## src/rtl/instr_mem_arbiter.sv

```systemverilog
// instr_mem_arbiter: round-robin arbiter sharing one instruction-memory request
// port among NUM_REQ miss requesters, one transaction outstanding at a time.
// Optional same-line request merging is compiled in with INSTR_ARB_MERGE_EN.
module instr_mem_arbiter #(
  parameter int NUM_REQ     = 4,
  parameter int ADDR_WIDTH  = 32,
  parameter int LANE_WIDTH  = 512,
  parameter int OFFSET_BITS = 6
) (
  input  logic                                clk_i,
  input  logic                                rst_ni,
  input  logic [NUM_REQ-1:0]                  req_valid_i,
  input  logic [NUM_REQ-1:0][ADDR_WIDTH-1:0]  req_address_i,
  output logic [NUM_REQ-1:0]                  req_ready_o,
  output logic [NUM_REQ-1:0]                  resp_valid_o,
  output logic [LANE_WIDTH-1:0]               resp_data_o,
  output logic [ADDR_WIDTH-1:0]               resp_address_o,
  input  logic                                mem_request_available_i,
  output logic                                mem_request_valid_o,
  output logic [ADDR_WIDTH-1:0]               mem_request_address_o,
  input  logic                                mem_response_valid_i,
  input  logic [LANE_WIDTH-1:0]               mem_response_data_i,
  output logic                                busy_o
);

  localparam int PTR_W = (NUM_REQ > 1) ? $clog2(NUM_REQ) : 1;

  typedef enum logic [1:0] {IDLE, ISSUE, WAIT_MEM} state_e;

  state_e                  state_q;
  logic [PTR_W-1:0]        ptr_q;
  logic [NUM_REQ-1:0]      owner_q;
  logic [ADDR_WIDTH-1:0]   pend_addr_q;
  logic [NUM_REQ-1:0]      resp_valid_q;
  logic [LANE_WIDTH-1:0]   resp_data_q;
  logic [ADDR_WIDTH-1:0]   resp_addr_q;
  logic                    mem_req_valid_q;
  logic [ADDR_WIDTH-1:0]   mem_req_addr_q;

  logic                    grant_found;
  logic [PTR_W-1:0]        grant_idx;
  logic [PTR_W-1:0]        cand;
  logic [NUM_REQ-1:0]      grant_onehot;
  logic [NUM_REQ-1:0]      merge_vec;
  logic [PTR_W-1:0]        ptr_d;

  // Round-robin search: first valid requester at or above the pointer, wrapping.
  always_comb begin
    grant_found = 1'b0;
    grant_idx   = '0;
    cand        = '0;
    for (int k = 0; k < NUM_REQ; k++) begin
      cand = PTR_W'((int'(ptr_q) + k) % NUM_REQ);
      if (!grant_found && req_valid_i[cand]) begin
        grant_found = 1'b1;
        grant_idx   = cand;
      end
    end
  end

  assign grant_onehot = grant_found ? (NUM_REQ'(1) << grant_idx) : '0;
  assign ptr_d        = (grant_idx == PTR_W'(NUM_REQ - 1)) ? '0 : grant_idx + PTR_W'(1);

`ifdef INSTR_ARB_MERGE_EN
  // A requester joins the outstanding miss when it targets the same line.
  for (genvar gi = 0; gi < NUM_REQ; gi++) begin : g_merge
    assign merge_vec[gi] = (state_q != IDLE) && req_valid_i[gi] && !owner_q[gi] &&
                           (req_address_i[gi][ADDR_WIDTH-1:OFFSET_BITS] ==
                            pend_addr_q[ADDR_WIDTH-1:OFFSET_BITS]);
  end
`else
  assign merge_vec = '0;
`endif

  // Accepts come from the IDLE winner, or from same-line merges while busy.
  assign req_ready_o = (state_q == IDLE) ? grant_onehot : merge_vec;

  // Main FSM: grant, issue to memory, wait for the lane, return it to the owners.
  always_ff @(posedge clk_i or negedge rst_ni) begin
    if (!rst_ni) begin
      state_q         <= IDLE;
      ptr_q           <= '0;
      owner_q         <= '0;
      pend_addr_q     <= '0;
      resp_valid_q    <= '0;
      resp_data_q     <= '0;
      resp_addr_q     <= '0;
      mem_req_valid_q <= 1'b0;
      mem_req_addr_q  <= '0;
    end else begin
      mem_req_valid_q <= 1'b0;
      resp_valid_q    <= '0;
      case (state_q)
        IDLE: begin
          if (grant_found) begin
            pend_addr_q <= req_address_i[grant_idx];
            owner_q     <= grant_onehot;
            ptr_q       <= ptr_d;
            state_q     <= ISSUE;
          end
        end
        ISSUE: begin
          owner_q <= owner_q | merge_vec;
          if (mem_request_available_i) begin
            mem_req_valid_q <= 1'b1;
            mem_req_addr_q  <= pend_addr_q;
            state_q         <= WAIT_MEM;
          end
        end
        WAIT_MEM: begin
          owner_q <= owner_q | merge_vec;
          if (mem_response_valid_i) begin
            resp_valid_q <= owner_q | merge_vec;
            resp_data_q  <= mem_response_data_i;
            resp_addr_q  <= pend_addr_q;
            owner_q      <= '0;
            state_q      <= IDLE;
          end
        end
        default: state_q <= IDLE;
      endcase
    end
  end

  assign resp_valid_o          = resp_valid_q;
  assign resp_data_o           = resp_data_q;
  assign resp_address_o        = resp_addr_q;
  assign mem_request_valid_o   = mem_req_valid_q;
  assign mem_request_address_o = mem_req_addr_q;
  assign busy_o                = (state_q != IDLE);

endmodule

```

## config.mk

```make
export PLATFORM = asap7
export DESIGN_NAME = instr_mem_arbiter
export DESIGN_NICKNAME = d
export VERILOG_FILES = /design/src/rtl/instr_mem_arbiter.sv
export SDC_FILE = /design/constraint.sdc
export NUM_CORES = 1
export LEC_CHECK = 0
export BUFFER_PORTS_ARGS = -buffer_cell BUFx2_ASAP7_75t_R
export CAP_MARGIN = 20
export CORE_MARGIN = 1
export CORE_UTILIZATION = 25
export CORNER = BC
export CTS_CLUSTER_DIAMETER = 40
export DETAILED_ROUTE_END_ITERATION = 10
export HOLD_SLACK_MARGIN = 6.0
export SETUP_SLACK_MARGIN = 30.0
export SLEW_MARGIN = 30
export SYNTH_ARGS = -nofsm -noshare
export SYNTH_HDL_FRONTEND = slang
export SYNTH_SLANG_ARGS = --single-unit
export TNS_END_PERCENT = 1
```

## constraint.sdc

```tcl
# times in ps, capacitances in fF
create_clock -name clk_i -period 180 [get_ports clk_i]
set_input_delay 36 -clock clk_i [delete_from_list [all_inputs] [get_ports clk_i]]
set_output_delay 36 -clock clk_i [all_outputs]
set_load 2 [all_outputs]
```

-- Word level (Yosys, flattened, before mapping)
Cells that the tools add are included.
- multiplexer cells: 32
- magnitude comparators: 5
- equality and inequality tests: 6
- $add $sub $neg: 4
- reductions and logical operators: 14
- shifts and indexed selects: 1
- operator list (cell ; number):
    32-bit binary-select mux with 2-bit select ; 1
    32-bit 2-to-1 mux ; 1
    4-bit 2-to-1 mux ; 6
    2-bit 2-to-1 mux ; 8
    2-bit by 3-bit < comparator with 1-bit output (second input constant) ; 5
    1-bit 2-to-1 mux ; 10
    1-bit binary-select mux with 2-bit select ; 4
    4-bit case mux with 2 select lines ; 1
    2-bit inequality test (second input constant) ; 3
    2-bit case mux with 3 select lines ; 1
    2-bit AND reduction ; 3
    3-bit AND reduction ; 2
    2-bit by 1-bit adder with 2-bit output (second input constant) ; 2
    2-bit adder (second input constant) ; 2
    2-bit == test (second input constant) ; 2
    2-bit nonzero test ; 2
    1-bit by 2-bit left shift with 4-bit output (first input constant) ; 1
    1-bit logical AND ; 3
    1-bit logical NOT ; 3
    2-bit by 1-bit == test with 1-bit output (second input constant) ; 1
    2-bit logical NOT ; 1
- output and inout bits: 586
- logic and storage cells: 71
- register bits: 621

-- Logic depth before layout (Yosys ltp)
Gate-level depths: netlist (run 1).
- depth in word-level cells: 16
- depth in mapped cells: 7
- mapped depth without buffers: 5

-- Least setup slack after synthesis (run 1)
Ideal clock, no wire load.
- path kind: register to register
- start: register state_q[1]
- end: register resp_data_q[351], in the netlist resp_data_o[351]
- buffers on the path: 3
- stages on the path, launching flop included: 8
- arrival: 171.1 ps
- clock period less this slack: 185.9 ps
- data required time: 165.2 ps
- setup slack: -5.9 ps
- setup time: 14.8 ps
- path through: DFFASRHQNx1 > INVx1 > AND3x2 > BUFx3 > BUFx3 > BUFx2 > AND2x2 > AO21x1
- word-level cells in the longest chain between the ends: 2
- ends and longest elaborated chain (element ; line ; source):
    start, declared ; 30 ; state_e state_q;
    start signal, assigned ; 81 ; state_q <= IDLE;
    start signal, assigned ; 99 ; state_q <= ISSUE;
    start signal, assigned ; 107 ; state_q <= WAIT_MEM;
    2-bit == test ; 93 ; case (state_q)
    2-bit AND reduction (no source line) ; -- ;
    end signal, assigned ; 114 ; resp_data_q <= mem_response_data_i;
    end, declared ; 35 ; logic [LANE_WIDTH-1:0] resp_data_q;
Every way passes these cells.
A chain may end at the register's enable or synchronous reset.

-- Final worst setup path (run 1)
- start: register ptr_q[1]
- end: output port req_ready_o[0]
- word-level cells in the longest chain between the ends: 15
- ends and longest elaborated chain (element ; line ; source):
    start, declared ; 31 ; logic [PTR_W-1:0] ptr_q;
    start signal, assigned ; 98 ; ptr_q <= ptr_d;
    parallel branches: the longest is 13 deep, another holds 2-bit by 1-bit adder with 2-bit output ; -- ;
    4-bit 2-to-1 mux (*) ; 61 ; assign grant_onehot = grant_found ? (NUM_REQ'(1) << grant_idx) : '0;
    4-bit 2-to-1 mux (*) ; 76 ; assign req_ready_o = (state_q == IDLE) ? grant_onehot : merge_vec;
    end, declared ; 14 ; output logic [NUM_REQ-1:0] req_ready_o,
Every way passes the cells marked *. The select of a mux whose other input is x is not followed.

==> results.md, run 1 <==
Die:
- The die is 42.2 um tall.
- The number of core rows is around 150.
- For this design the top-level I/O count stands at 1,234.
- From left edge to right edge, the die measures between 40 and 50 um.
- The full die area is roughly 1800 um^2.
- For this configuration, the core starts out at a cell density of 25.2%.
- The floorplan step defined a core boundary enclosing 1610 um^2.

Synth:
- The dominant cell by count in the synthesized netlist is DFFASRHQNx1.
- The number of different library cells used by synthesis comes to 29.
- Dividing the synthesized area by the synthesized cell count gives ~0.14 um^2.
- After synthesis, the share of flip-flops with an asynchronous set or reset is 100%.
- By count the netlist is led by DFFASRHQNx1 (621), INVx1 (595), AO21x1 (533).
- Counting every instance in the synthesized netlist gives around 2,800.
- Yosys attributes the largest share of cell area to DFFASRHQNx1 (58%), AO21x1 (12%), AND2x2 (11%).
- The cell area after synthesis is 405 um^2.
- The flip-flop and latch count after synthesis is 621.
- Sequential elements use 58.1% of the synthesized area.
- The top-area cell type share of the netlist area is 58.1%.
- The count of yosys warnings during synthesis is 1.
- Of all cell types, the one taking the most synthesized area is DFFASRHQNx1.
- For this run, the leading register cell type out of synthesis is DFFASRHQNx1.

Critical path:
- In this design, the stage delay of the slowest critical-path cell is 43 ps.
- The critical path start-end classification is reg2out.
- The slowest stage of the critical path belongs to the cell DFFASRHQNx1.
- The critical path data arrival time is 227 ps.
- STA classifies the critical path startpoint as a register.
- Of all nets on the critical path, the largest fanout is 5.
- The family of cells with the greatest summed delay on the critical path is compound AO/OA/AOI/OAI gates.
- The signal on the critical path passes through BUFx6f -> OAI21x1 -> AO221x2 -> OA21x2 -> AND4x1 -> BUFx3.
- Counting buffers and inverters, the worst setup path is 6 cells deep.
- The capturing element type of the critical path is an output pin.
- The total buffers and inverters traversed by the critical path is 2.
- The worst reg2reg path depth is 7.
- The worst endpoint required time is 144 ps.

Placed design:
- Before CTS, the worst setup slack after placement is -24.9 ps.
- The detailed placement HPWL is roughly 12,000 um.
- The count of buffers added on input and output ports is approximately 1,200.
- Routability-driven placement finished with a final weighted congestion of 0.618.
- The number of placed instances, taps included is approximately 5,000.

Cells and area:
- The number of antenna repair diodes is 0.
- The post-synthesis to final-layout area growth is 72.0%.
- Cells fill 43.4% of the core in the end.
- The number of nets in the layout is 7,060.
- Cells with a size suffix above 1 make up 61.7% of the layout.
- Excluding fillers, the count of instances in the completed layout stands at 6,804.
- The number of fillers in the final layout is between 6,000 and 7,000.

Min path:
- The worst hold path depth is 5.
- The classification of the worst-slack hold path is in2reg.

CTS:
- The count of clock tree sinks is 621.
- The TritonCTS clock tree is built.
- In this run the deepest clock path goes through 3 buffers.
- The clock tree synthesis step divided the H-tree into 2 levels.
- The root buffer cell is BUFx8.
- The clock latency reported for the late side of the worst-skew pair is 76 ps.
- The clock-pin slew on the worst setup and hold paths is 21 ps.
- The number of buffers created by CTS is 35.

Route:
- The first detailed-routing pass took 4 iterations.
- The final layout contains routed wiring with a total length of 17,100 um.
- After detailed routing, the average wire length per cell comes to 2.51 um.
- The violation count after the first detailed-route iteration is 943.
- The via density per instance is 6.30.
- The number of DRC violations after detailed routing is 0.
- The total number of vias is 42,900.
- Once detail routing completed, the nets flagged for antenna violations numbered 0.

Pwr:
- In this run the static leakage power is 376 nW.
- Dividing total power by cell area gives a power density of 39,700 nW/um^2.
- Across the VDD grid, the largest voltage drop is around 13 mV.

Timing:
- The final critical-path required period is about 260 ps.
- Static timing analysis puts the maximum clock frequency at 3.80 GHz.
- The setup skew after layout is 6.98 ps.
- Setup repair after global routing could not meet its margin everywhere.
- Setup violations remaining at the end of the flow were counted as 805.
- For the pin with the worst max-slew slack, the measured transition is 105 ps.
- The number of pins exceeding their max-slew limit in the final report is 0.
- The setup TNS is -14,614 ps.
- The final hold violation count came to 0.
- Setup slack on the critical path of the routed design comes to -83.4 ps.
- After layout, the worst path uses 146% of the clock period.
- Headroom to the max-slew limit came out at 67.1%.

Outcome:
- The checks that failed: negative setup slack.
- The flow ran to the end, but the final reports show violations.

Global routing:
- The aggregate global-route resource usage is 10.2%.
- The number of global-route vias before repair was 35,600.
- Summed over all layers, the global routing overflow is 0.
- Entering global routing, the biggest net connects 52 pins.
- The first global-routing pass estimated 22,300 um of wire.

Run:
- Max-cap violations in this run came to 0.
[final timing paths]
| check | start | end | slack [ps] |
|---|---|---|---|
| max in group asynchronous | rst_ni | resp_data_o[34] | 49 |
| min in group asynchronous | rst_ni | resp_data_o[243] | 15 |
| min | mem_response_data_i[156] | resp_data_o[156] | 11 |
| max | ptr_q[1] | req_ready_o[0] | -83 |
| min reg2reg | owner_q[3] | resp_valid_o[3] | 42 |
| max reg2reg | state_q[1] | resp_data_o[391] | -45 |
[layout make-up]
cell class	count	area [um^2]	area share, %
well taps	371	10.8	1.55
flip-flops and latches	621	235	33.8
inverters	597	26.9	3.86
tie cells	621	27.2	3.90
multi-input cells	1408	132	18.9
clock buffers	48	12.3	1.77
repair buffers	3128	251	36.1
clock inverters	10	1.18	0.170
[per-layer routing]
layer | wire length (um) | track usage (%)
M7 | 0 | 0
M6 | 2 | 0
M4 | 2460 | 5.12
M5 | 1180 | 4.12
M3 | 8120 | 20.2
M2 | 5330 | 21.0
[kinds of logic (layout without fill, tap and decap cells)]
logic type             count (synthesis)  in the layout  share of synthesized area, %
AOI/OAI and AO/OA                    763            763                          18.2
buffers and inverters                763           3783                          9.64
DFF                                  621            621                          58.1
other                                  1            621                        0.0108
and+or+nand+nor                      645            645                          14.0
[worst reg2reg max path: stages (launching register included)]
cell and delay (ps):
DFFASRHQNx1 45, BUFx3 19, INVx2 7, AND3x4 26
BUFx6f 19, BUFx24 33, AND2x2 47, AO21x1 12
[stage by stage]
step                      cell area [um^2]  hold slack, ps  power [mW]
final                                  697            10.8        27.7
after detailed placement               540            40.8        21.6
after global routing                   697            3.79        28.4
after floorplan                        434            19.1        17.1
after global placement                 540            40.8        21.6
after CTS                              641           -26.4        26.8
[state kept, by name (all words and copies together) (netlist names)]
name / cells
pend_addr_q: 32
resp_address_o: 32
owner_q: 4
state_q: 2
mem_request_valid_o: 1
ptr_q: 2
resp_valid_o: 4
resp_data_o: 512
mem_request_address_o: 32
[power breakdown]
group	internal (mW)	switching, mW	total [mW]
sequential	8.45	0.929	9.38
clock	1.95	1.92	3.87
combinational	7.50	6.93	14.4
total	17.9	9.77	27.7
[timing repair]
item                                     CTS  global route
endpoints found under the hold margin    864           514
gates resized for setup                  402           203
endpoints found under the setup margin  1204          1205
hold buffers                            1021           668
gates cloned                               6            10
pin swaps                                 12            25
setup buffers                             17             8
[layout by cell type (no fill, tap or decap), types with 2 or more instances in the layout]
| cell type | n |
|---|---|
| BUFx8 | 10 |
| BUFx24 | 2 |
| INVx4 | 3 |
| OR3x1 | 3 |
| OA211x2 | 67 |
| AO21x1 | 533 |
| AND3x1 | 12 |
| INVx1 | 551 |
| BUFx6f | 99 |
| NAND2x2 | 3 |
| AO221x1 | 20 |
| BUFx12 | 2 |
| AOI221x1 | 2 |
| INVx3 | 5 |
| OR2x2 | 3 |
| BUFx3 | 476 |
| INVx2 | 44 |
| DFFASRHQNx1 | 621 |
| BUFx4f | 5 |
| NAND2x1 | 98 |
| AND2x4 | 17 |
| AND2x2 | 503 |
| BUFx2 | 2508 |
| BUFx10 | 2 |
| OA31x2 | 12 |
| BUFx16f | 34 |
| TIEHIx1 | 621 |
| OA21x2 | 124 |
| BUFx12f | 36 |
| OAI21x1 | 2 |
| BUFx4 | 2 |
Power figures use the tool's default switching activity.
==> run 2, diff against run 1 <==
--- a/config.mk
+++ b/config.mk
@@ -7,9 +7,11 @@
 export LEC_CHECK = 0
 export BUFFER_PORTS_ARGS = -buffer_cell BUFx2_ASAP7_75t_R
 export CAP_MARGIN = 20
+export CORE_ASPECT_RATIO = 1.2
 export CORE_MARGIN = 1
 export CORE_UTILIZATION = 25
 export CORNER = BC
+export CTS_BUF_LIST = BUFx8_ASAP7_75t_R
 export CTS_CLUSTER_DIAMETER = 40
 export DETAILED_ROUTE_END_ITERATION = 10
 export HOLD_SLACK_MARGIN = 6.0
==> run 2 against run 1 <==
  * The flow still finishes with violations (negative setup slack)
  * Via count increased by 0.28%
  * Utilization fell by 0.72 points
  * Sequential share of layout area increased by 0.60 points
==> results.md, run 2 (synthesis gave the netlist of run 1 again) <==
Route:
- The number of DRC violations after detailed routing was 0 (unchanged).
- The via density per instance is 6.36 (+0.87%).
- The detailed-router iteration count before antenna repair is 6 (+2).
- The violation count after the first detailed-route iteration is 1,019 (+8.1%).
- The total number of vias is 43,000 (+0.28%).
- The residual antenna-violating net count after detailed routing is 0 (unchanged).
- The total routed wirelength is 18,100 um (+6.1%).
- The routed wire length per instance is 2.68 um (+6.7%).

Cells and area:
- The number of antenna repair diodes is 0 (unchanged).
- From synthesis to final layout, the design area changed by 69.0%.
- The flip-flop count of the largest register after layout was 512 (unchanged).
- The fraction of final layout cells with drive strength greater than 1 is 61.1% (-0.61 points).
- In the layout the commonest cells are BUFx2 (2,427), DFFASRHQNx1 (621), TIEHIx1 (621), INVx1 (560), AO21x1 (533).
- The utilization after layout is 42.7% (-0.72 points).
- The storage element area is 235 um^2 (unchanged).
- The area occupied by multi-input gates is 131 um^2 (-0.38%).
- Leaving out fill and tap cells, the most frequent cell in the layout is BUFx2.
- The number of nets in the layout is 6,956 (-1.5%).
- The number of fillers in the final layout came to 6,850 (-2.0%).

Global routing:
- The first-pass GRT wire length came to 23,400 um (+4.5%).
- The aggregate global-route resource usage is 11.0% (+0.74 points).
- The number of global-route vias before repair is 35,700 (+0.42%).
- The largest net degree at the start of global routing is 63 (+21%).
- The total congestion overflow is 0 (unchanged).

Timing:
- The number of failing setup endpoints in the final timing report came to 617 (-23%).
- Setup repair after global routing could not meet its margin everywhere.
- The top achievable clock speed was 3.87 GHz (+2.0%).
- The portion of the clock cycle consumed by the worst path in the final layout is 143% (-2.9 points).
- The setup TNS is -15,864 ps (-1250 ps).
- The remaining max-slew budget at the tightest pin is 62.2% (-5.0 points).
- The final critical-path required period came to 258 ps (-5.13 ps).
- The actual slew at the worst max-slew pin was 121 ps (+15.9 ps).
- The final hold violation count is 0 (unchanged).
- The setup skew after layout is 5.31 ps (-1.67 ps).
- The number of pins exceeding their max-slew limit in the final report came to 0 (unchanged).
- The post-layout worst setup margin was -78.3 ps (+5.13 ps).

Die:
- The number of primary I/O pins is 1,234 (unchanged).
- The chip width came to 38.7 um (-8.3%).
- The starting density of the core is 25.2% (+0.026 points).
- The full die area is 1790 um^2 (about the same).
- The vertical die dimension was 46.1 um (+9.1%).
- The number of core rows was 162 (+9.5%).
- The area of the core region came to 1600 um^2 (-0.10%).

Pwr:
- The share of total power in combinational logic is 50.9% (-1.2 points).
- The portion of total power attributed to the clock network came to 15.2% (+1.2 points).
- The peak supply drop is 24.3 mV (+84%).
- The power per cell area is 40,700 nW/um^2 (+2.4%).
- The internal power came to 17.9 mW (+0.18%).
- The switching power as a share of total power is 35.6% (+0.31 points).
- The leakage power of the design was 358 nW (-4.8%).
- The net switching power is 9.92 mW (+1.5%).
- The total power of the final layout is 27.8 mW (+0.66%).
- The sequential share of power is 33.9% (about the same).

Critical path:
- The worst endpoint required time was 144 ps (about the same).
- The launch instance of the worst register-to-register path is state_q[1].
- The largest fanout on the critical path was 7 (+2).
- The critical path start-end classification is reg2out.
- The nature of the critical path startpoint is a register.
- The critical path data arrival time is 222 ps (-5 ps).
- The worst reg2reg path depth came to 6 (-1).
- Walking the worst path, the cells encountered are BUFx6f -> AO221x2 -> OA21x2 -> AND4x1 -> BUFx3.
- The origin of the worst setup path is ptr_q[0].
- The worst setup path is captured at an output pin.
- The delay of the slowest critical-path stage is 43 ps (about the same).
- The flop-to-flop setup slack is -49 ps (-4 ps).
- In this run the critical register-to-register path is captured at resp_data_o[29].
- The library cell contributing the largest single delay on the critical path is DFFASRHQNx1.

CTS:
- The clock latency reported for the late side of the worst-skew pair is 74 ps (-3 ps).
- The H-tree depth reported by CTS came to 3 (+1).
- The TritonCTS clock tree is built.
- The number of buffers created by CTS is 74 (+110%).
- The clock-pin slew on the worst setup and hold paths is 12 ps (-9 ps).
- The cell sitting at the root of the clock tree is a BUFx8.
- The count of clock tree sinks is 621 (unchanged).
- The maximum buffer depth of the clock tree is 3 (unchanged).

Min path:
- The worst hold path depth is 4 (-1).
- The endpoint with the worst hold slack is resp_data_o[86].
- The startpoint identified for the worst hold timing path is mem_response_data_i[86].
- In this run the worst hold path is classified as in2reg.

Placed design:
- The weighted congestion reported at the end of routability-driven placement is 0.621 (+0.52%).
- The detailed placement HPWL is 13,000 um (+6.9%).
- The pre-CTS worst setup slack was -17.6 ps (+7.34 ps).
- The count of buffers inserted at the top-level ports was 1,233 (unchanged).

Outcome:
- The final reports fail on negative setup slack.
- The flow ran to the end, but the final reports show violations.

Run:
- The max-capacitance violation count is 0 (unchanged).
==> run 2: per-stage QoR <==
step,hold slack [ps],cells,instance area [um^2]
after floorplan,19.1,3413,434
after global placement,47.5,5033,538
after detailed placement,47.4,5033,538
after CTS,-22.5,6218,641
after global routing,5.46,6764,684
final,10.2,6764,684
==> run 2: critical path, delay by kind of cell, from the launching register on <==
kind | cells | cell delay, ps
buffers and inverters | 2 | 34
and+or+nand+nor | 1 | 25
AOI/OAI and AO/OA | 2 | 44
DFF | 1 | 43
==> run 2: layer usage <==
layer  up-vias  GRT usage (%)  routed length, um
M1       15000              -                  -
M5           8           3.58               1080
M2       22600           22.2               5390
M6           0              0                  0
M3        4625           21.6               8320
M7           -              0                  0
M4         803           6.56               3340
==> run 2: power groups by stage <==
stage               Combinational, mW  Clock [mW]  Sequential, mW
floorplan                        7.74           0            9.34
global placement                 12.2           0            9.43
detailed placement               12.2           0            9.45
CTS                              13.4        4.28            9.39
global route                     14.7        4.44            9.52
finish                           14.2        4.23            9.43
==> run 2: area by class of cell <==
type	count	area share, %
Sequential cell	621	34.4
Multi-Input combinational cell	1409	19.2
Tap cell	406	1.73
Inverter	597	3.95
Clock inverter	37	0.288
Tie cell	621	3.97
Timing Repair Buffer	2984	34.2
Clock buffer	89	2.28
==> run 2: worst max-delay path by stage <==
stage / cells after the start / endpoint / slack [ps]
5_1_grt: 6 / req_ready_o[0] / -91
2_1_floorplan: 7 / pend_addr_q[4] / 2
6_report: 5 / req_ready_o[0] / -78
4_1_cts: 6 / req_ready_o[0] / -88
3_5_place_dp: 6 / resp_data_o[27] / -18
3_3_place_gp: 5 / resp_data_o[244] / -17
==> run 2: timing repair <==
action,CTS,global route
hold endpoints to repair,893,460
cloned,8,3
hold buffers,1037,538
gates resized for setup,354,186
setup buffers,14,5
endpoints found under the setup margin,1204,1205
pin swaps,9,28
==> run 3, diff against run 2 <==
--- a/config.mk
+++ b/config.mk
@@ -7,6 +7,8 @@
 export LEC_CHECK = 0
 export BUFFER_PORTS_ARGS = -buffer_cell BUFx2_ASAP7_75t_R
 export CAP_MARGIN = 20
+export CELL_PAD_IN_SITES_DETAIL_PLACEMENT = 0
+export CELL_PAD_IN_SITES_GLOBAL_PLACEMENT = 2
 export CORE_ASPECT_RATIO = 1.2
 export CORE_MARGIN = 1
 export CORE_UTILIZATION = 25
@@ -15,6 +17,8 @@
 export CTS_CLUSTER_DIAMETER = 40
 export DETAILED_ROUTE_END_ITERATION = 10
 export HOLD_SLACK_MARGIN = 6.0
+export PLACE_DENSITY_LB_ADDON = 0.1
+export RECOVER_POWER = 50
 export SETUP_SLACK_MARGIN = 30.0
 export SLEW_MARGIN = 30
 export SYNTH_ARGS = -nofsm -noshare
==> constraint.sdc (replaced) <==
# times in ps, capacitances in fF
create_clock -name clk_i -period 240 [get_ports clk_i]
set_input_delay 48 -clock clk_i [delete_from_list [all_inputs] [get_ports clk_i]]
set_output_delay 48 -clock clk_i [all_outputs]
set_load 2 [all_outputs]
==> run 3 against run 2 <==
  * The flow still finishes with violations (negative setup slack)
  * Utilization fell by 1.9 points
  * First-iteration DRC count fell by 34%
  * Non-clock buffer count fell by 528
  * Setup slack improved by 40 ps
  * Clock skew fell by 0.66 ps
  * Clock power fell by 21%
  * Largest power group unchanged
  * Largest cell class unchanged
  * Combinational power fell by 31%
  * Sequential power fell by 26%
==> results.md, run 3 (synthesis gave the netlist of run 1 again) <==
Timing:
- The portion of the clock cycle consumed by the worst path in the final layout is 116%.
- The actual slew at the worst max-slew pin is 213 ps (+92.1 ps).
- The setup TNS is -1116 ps (+14,747 ps).
- The hold slack is 14.4 ps (+4.23 ps).
- The setup skew after layout came to 4.64 ps (-0.665 ps).
- Setup repair after global routing could not meet its margin everywhere.
- The number of pins exceeding their max-slew limit in the final report came to 0 (unchanged).
- The final critical-path required period is 278 ps.
- Based on the critical path, the design can be clocked at up to ~3.6 GHz.
- The remaining max-slew budget at the tightest pin is 33.4% (-29 points).
- The post-layout worst setup margin was -38.4 ps (+39.9 ps).
- The final hold violation count is 0 (unchanged).
- The number of failing setup endpoints in the final timing report was 122 (-80%).

Critical path:
- The signal on the critical path passes through BUFx6f -> OAI21x1 -> AO221x2 -> OA21x2 -> AND4x1 -> BUFx3.
- The worst reg2reg path depth was 5 (-1).
- The capturing element type of the critical path is an output pin.
- The family of cells with the greatest summed delay on the critical path is flip-flops.
- The total buffers and inverters traversed by the critical path is 2 (unchanged).
- The largest fanout on the critical path is 5 (-2).
- The critical path is of the reg2out type.
- The critical path depth in cells is 6 (+1).
- The delay of the slowest critical-path stage was 49 ps (+6 ps).
- STA classifies the critical path startpoint as a register.
- The critical path data arrival time is 230 ps (+8 ps).
- The worst endpoint required time came to 192 ps (+48 ps).
- The slowest stage of the critical path belongs to the cell DFFASRHQNx1.

Route:
- The routed length on M3 is 7230 um (-13%).
- The number of DRC violations after detailed routing is 0 (unchanged).
- The detailed-router iteration count before antenna repair is 4 (-2).
- The routed length on M2 was 6240 um (+16%).
- The violation count after the first detailed-route iteration is 668 (-34%).
- The highest metal layer carrying signal wires in the routed design is M6.
- The via density per instance is 6.13 (-3.6%).
- The residual antenna-violating net count after detailed routing is 0 (unchanged).
- The total M4 wirelength after detailed routing is 2850 um (-15%).
- The routed wire length per instance is 2.77 um (+3.4%).
- The total number of vias is 38,200 (-11%).
- The total routed wirelength is 17,300 um (-4.6%).

CTS:
- The clock-pin slew on the worst setup and hold paths came to 12 ps (about the same).
- The number of buffers created by CTS is 78 (+5.4%).
- The H-tree depth reported by CTS is 3 (unchanged).
- The clock latency reported for the late side of the worst-skew pair came to 74 ps (about the same).
- The maximum buffer depth of the clock tree is 3 (unchanged).
- TritonCTS built the clock tree.
- The count of clock tree sinks was 621 (unchanged).
- The root buffer cell is BUFx8.

Placed design:
- The number of placed instances, taps included is 5,002 (-0.62%).
- The count of buffers inserted at the top-level ports is 1,233 (unchanged).
- The detailed placement HPWL is 13,500 um (+3.7%).
- The weighted congestion reported at the end of routability-driven placement is 0.591 (-4.9%).
- The pre-CTS worst setup slack is 16.7 ps (+34.3 ps).
- The cell area reported after detailed placement was 534 um^2 (-0.71%).

Die:
- The area of the core region came to 1600 um^2 (unchanged).
- The number of primary I/O pins came to 1,234 (unchanged).
- The full die area came to 1790 um^2 (unchanged).
- The chip width was 38.7 um (unchanged).
- The number of core rows is 162 (unchanged).
- The starting density of the core came to 25.2% (unchanged).
- The vertical die dimension was 46.1 um (unchanged).

Min path:
- The worst hold path depth was 4 (unchanged).
- The path class of the tightest hold or removal check is in2reg.

Cells and area:
- The storage element area is 235 um^2 (unchanged).
- The filler-free cell count of the finished design is 6,241 (-7.7%).
- The library cells used most frequently in the layout, excluding fill and tap cells, are BUFx2 (2,374), DFFASRHQNx1 (621), TIEHIx1 (621), INVx1 (616), AO21x1 (533).
- The area occupied by multi-input gates is 148 um^2 (+13%).
- The flip-flop count of the largest register after layout was 512 (unchanged).
- The number of nets in the layout is 6,431 (-7.5%).
- The library cell used most frequently in the layout, excluding fill and tap cells, is BUFx2.
- The design area is 654 um^2 (-4.4%).
- Compared with the post-synthesis result, the final layout area differs by 61.5%.
- The fraction of final layout cells with drive strength greater than 1 was 56.6% (-4.4 points).
- The number of fillers in the final layout is 9,117 (+33%).
- The number of antenna repair diodes is 0 (unchanged).

Global routing:
- The largest net degree at the start of global routing was 64 (+1.6%).
- The total congestion overflow is 0 (unchanged).
- The aggregate global-route resource usage is 11.2% (+0.22 points).
- The first-pass GRT wire length is 23,500 um (+0.64%).
- The number of global-route vias before repair came to 34,300 (-4.1%).

Run:
- The max-capacitance violation count is 0 (unchanged).

Pwr:
- The peak supply drop is 8.93 mV (-63%).
- The power per cell area was 30,900 nW/um^2 (-24%).
- The leakage power of the design is 343 nW (-4.4%).

Outcome:
- The final reports fail on negative setup slack.
- The run finished, with violations left.
run 3: changes by cell type in the layout (fill, tap and decap cells not counted), sizes merged:
cell,before,now
BUF,3073,2552
INV,634,633
OR3,6,5
run 3: where the power goes:
group	total, mW	internal, mW	switching (mW)
logic	9.82	4.78	5.04
registers	7.02	6.35	0.662
clock network	3.34	1.83	1.51
run 3: per-stage QoR:
stage	utilization, %	total power [mW]
floorplan	-	12.8
global placement	33.3	16.2
detailed placement	33.3	16.2
CTS	39.2	20.0
global route	40.8	21.0
finish	40.8	20.2
run 3: repair_timing:
action                     4_1_cts  5_1_grt
hold buffers                  1030       72
setup endpoints to repair       98      499
hold endpoints to repair       567       45
setup buffers                    5        0
resized for setup               22      368
pin swaps                        2      327
run 3: worst paths after layout:
path / from / to / slack, ps
worst min register to register: owner_q[0] / resp_valid_o[0] / 44
worst min-delay path: mem_response_data_i[488] / resp_data_o[488] / 14
max in group asynchronous: rst_ni / resp_data_o[12] / 75
worst max-delay path: ptr_q[1] / req_ready_o[0] / -38
worst max register to register: state_q[1] / resp_data_o[231] / -19
min in group asynchronous: rst_ni / resp_address_o[8] / 45
run 3: worst reg2reg max path, stage by stage (launching register included):
cell and delay, ps:
DFFASRHQNx1 53, INVx1 15, AND3x4 30, BUFx4 51, AND2x4 90, AO21x1 16
run 3: cell type report:
type                            instances  share of cell area (%)
Clock buffer                           96                    2.57
Clock inverter                         36                   0.270
Inverter                              597                    4.02
Multi-Input combinational cell       1408                    22.6
Sequential cell                       621                    36.0
Tap cell                              406                    1.81
Tie cell                              621                    4.15
Timing Repair Buffer                 2456                    28.6
run 3: per-layer routing:
layer | global-route usage [%] | vias to the layer above
M2 | 23.5 | 21100
M6 | 0 | 0
M4 | 8.41 | 657
M3 | 19.9 | 2508
M7 | 0 | -
M5 | 3.87 | 2
M1 | - | 13900
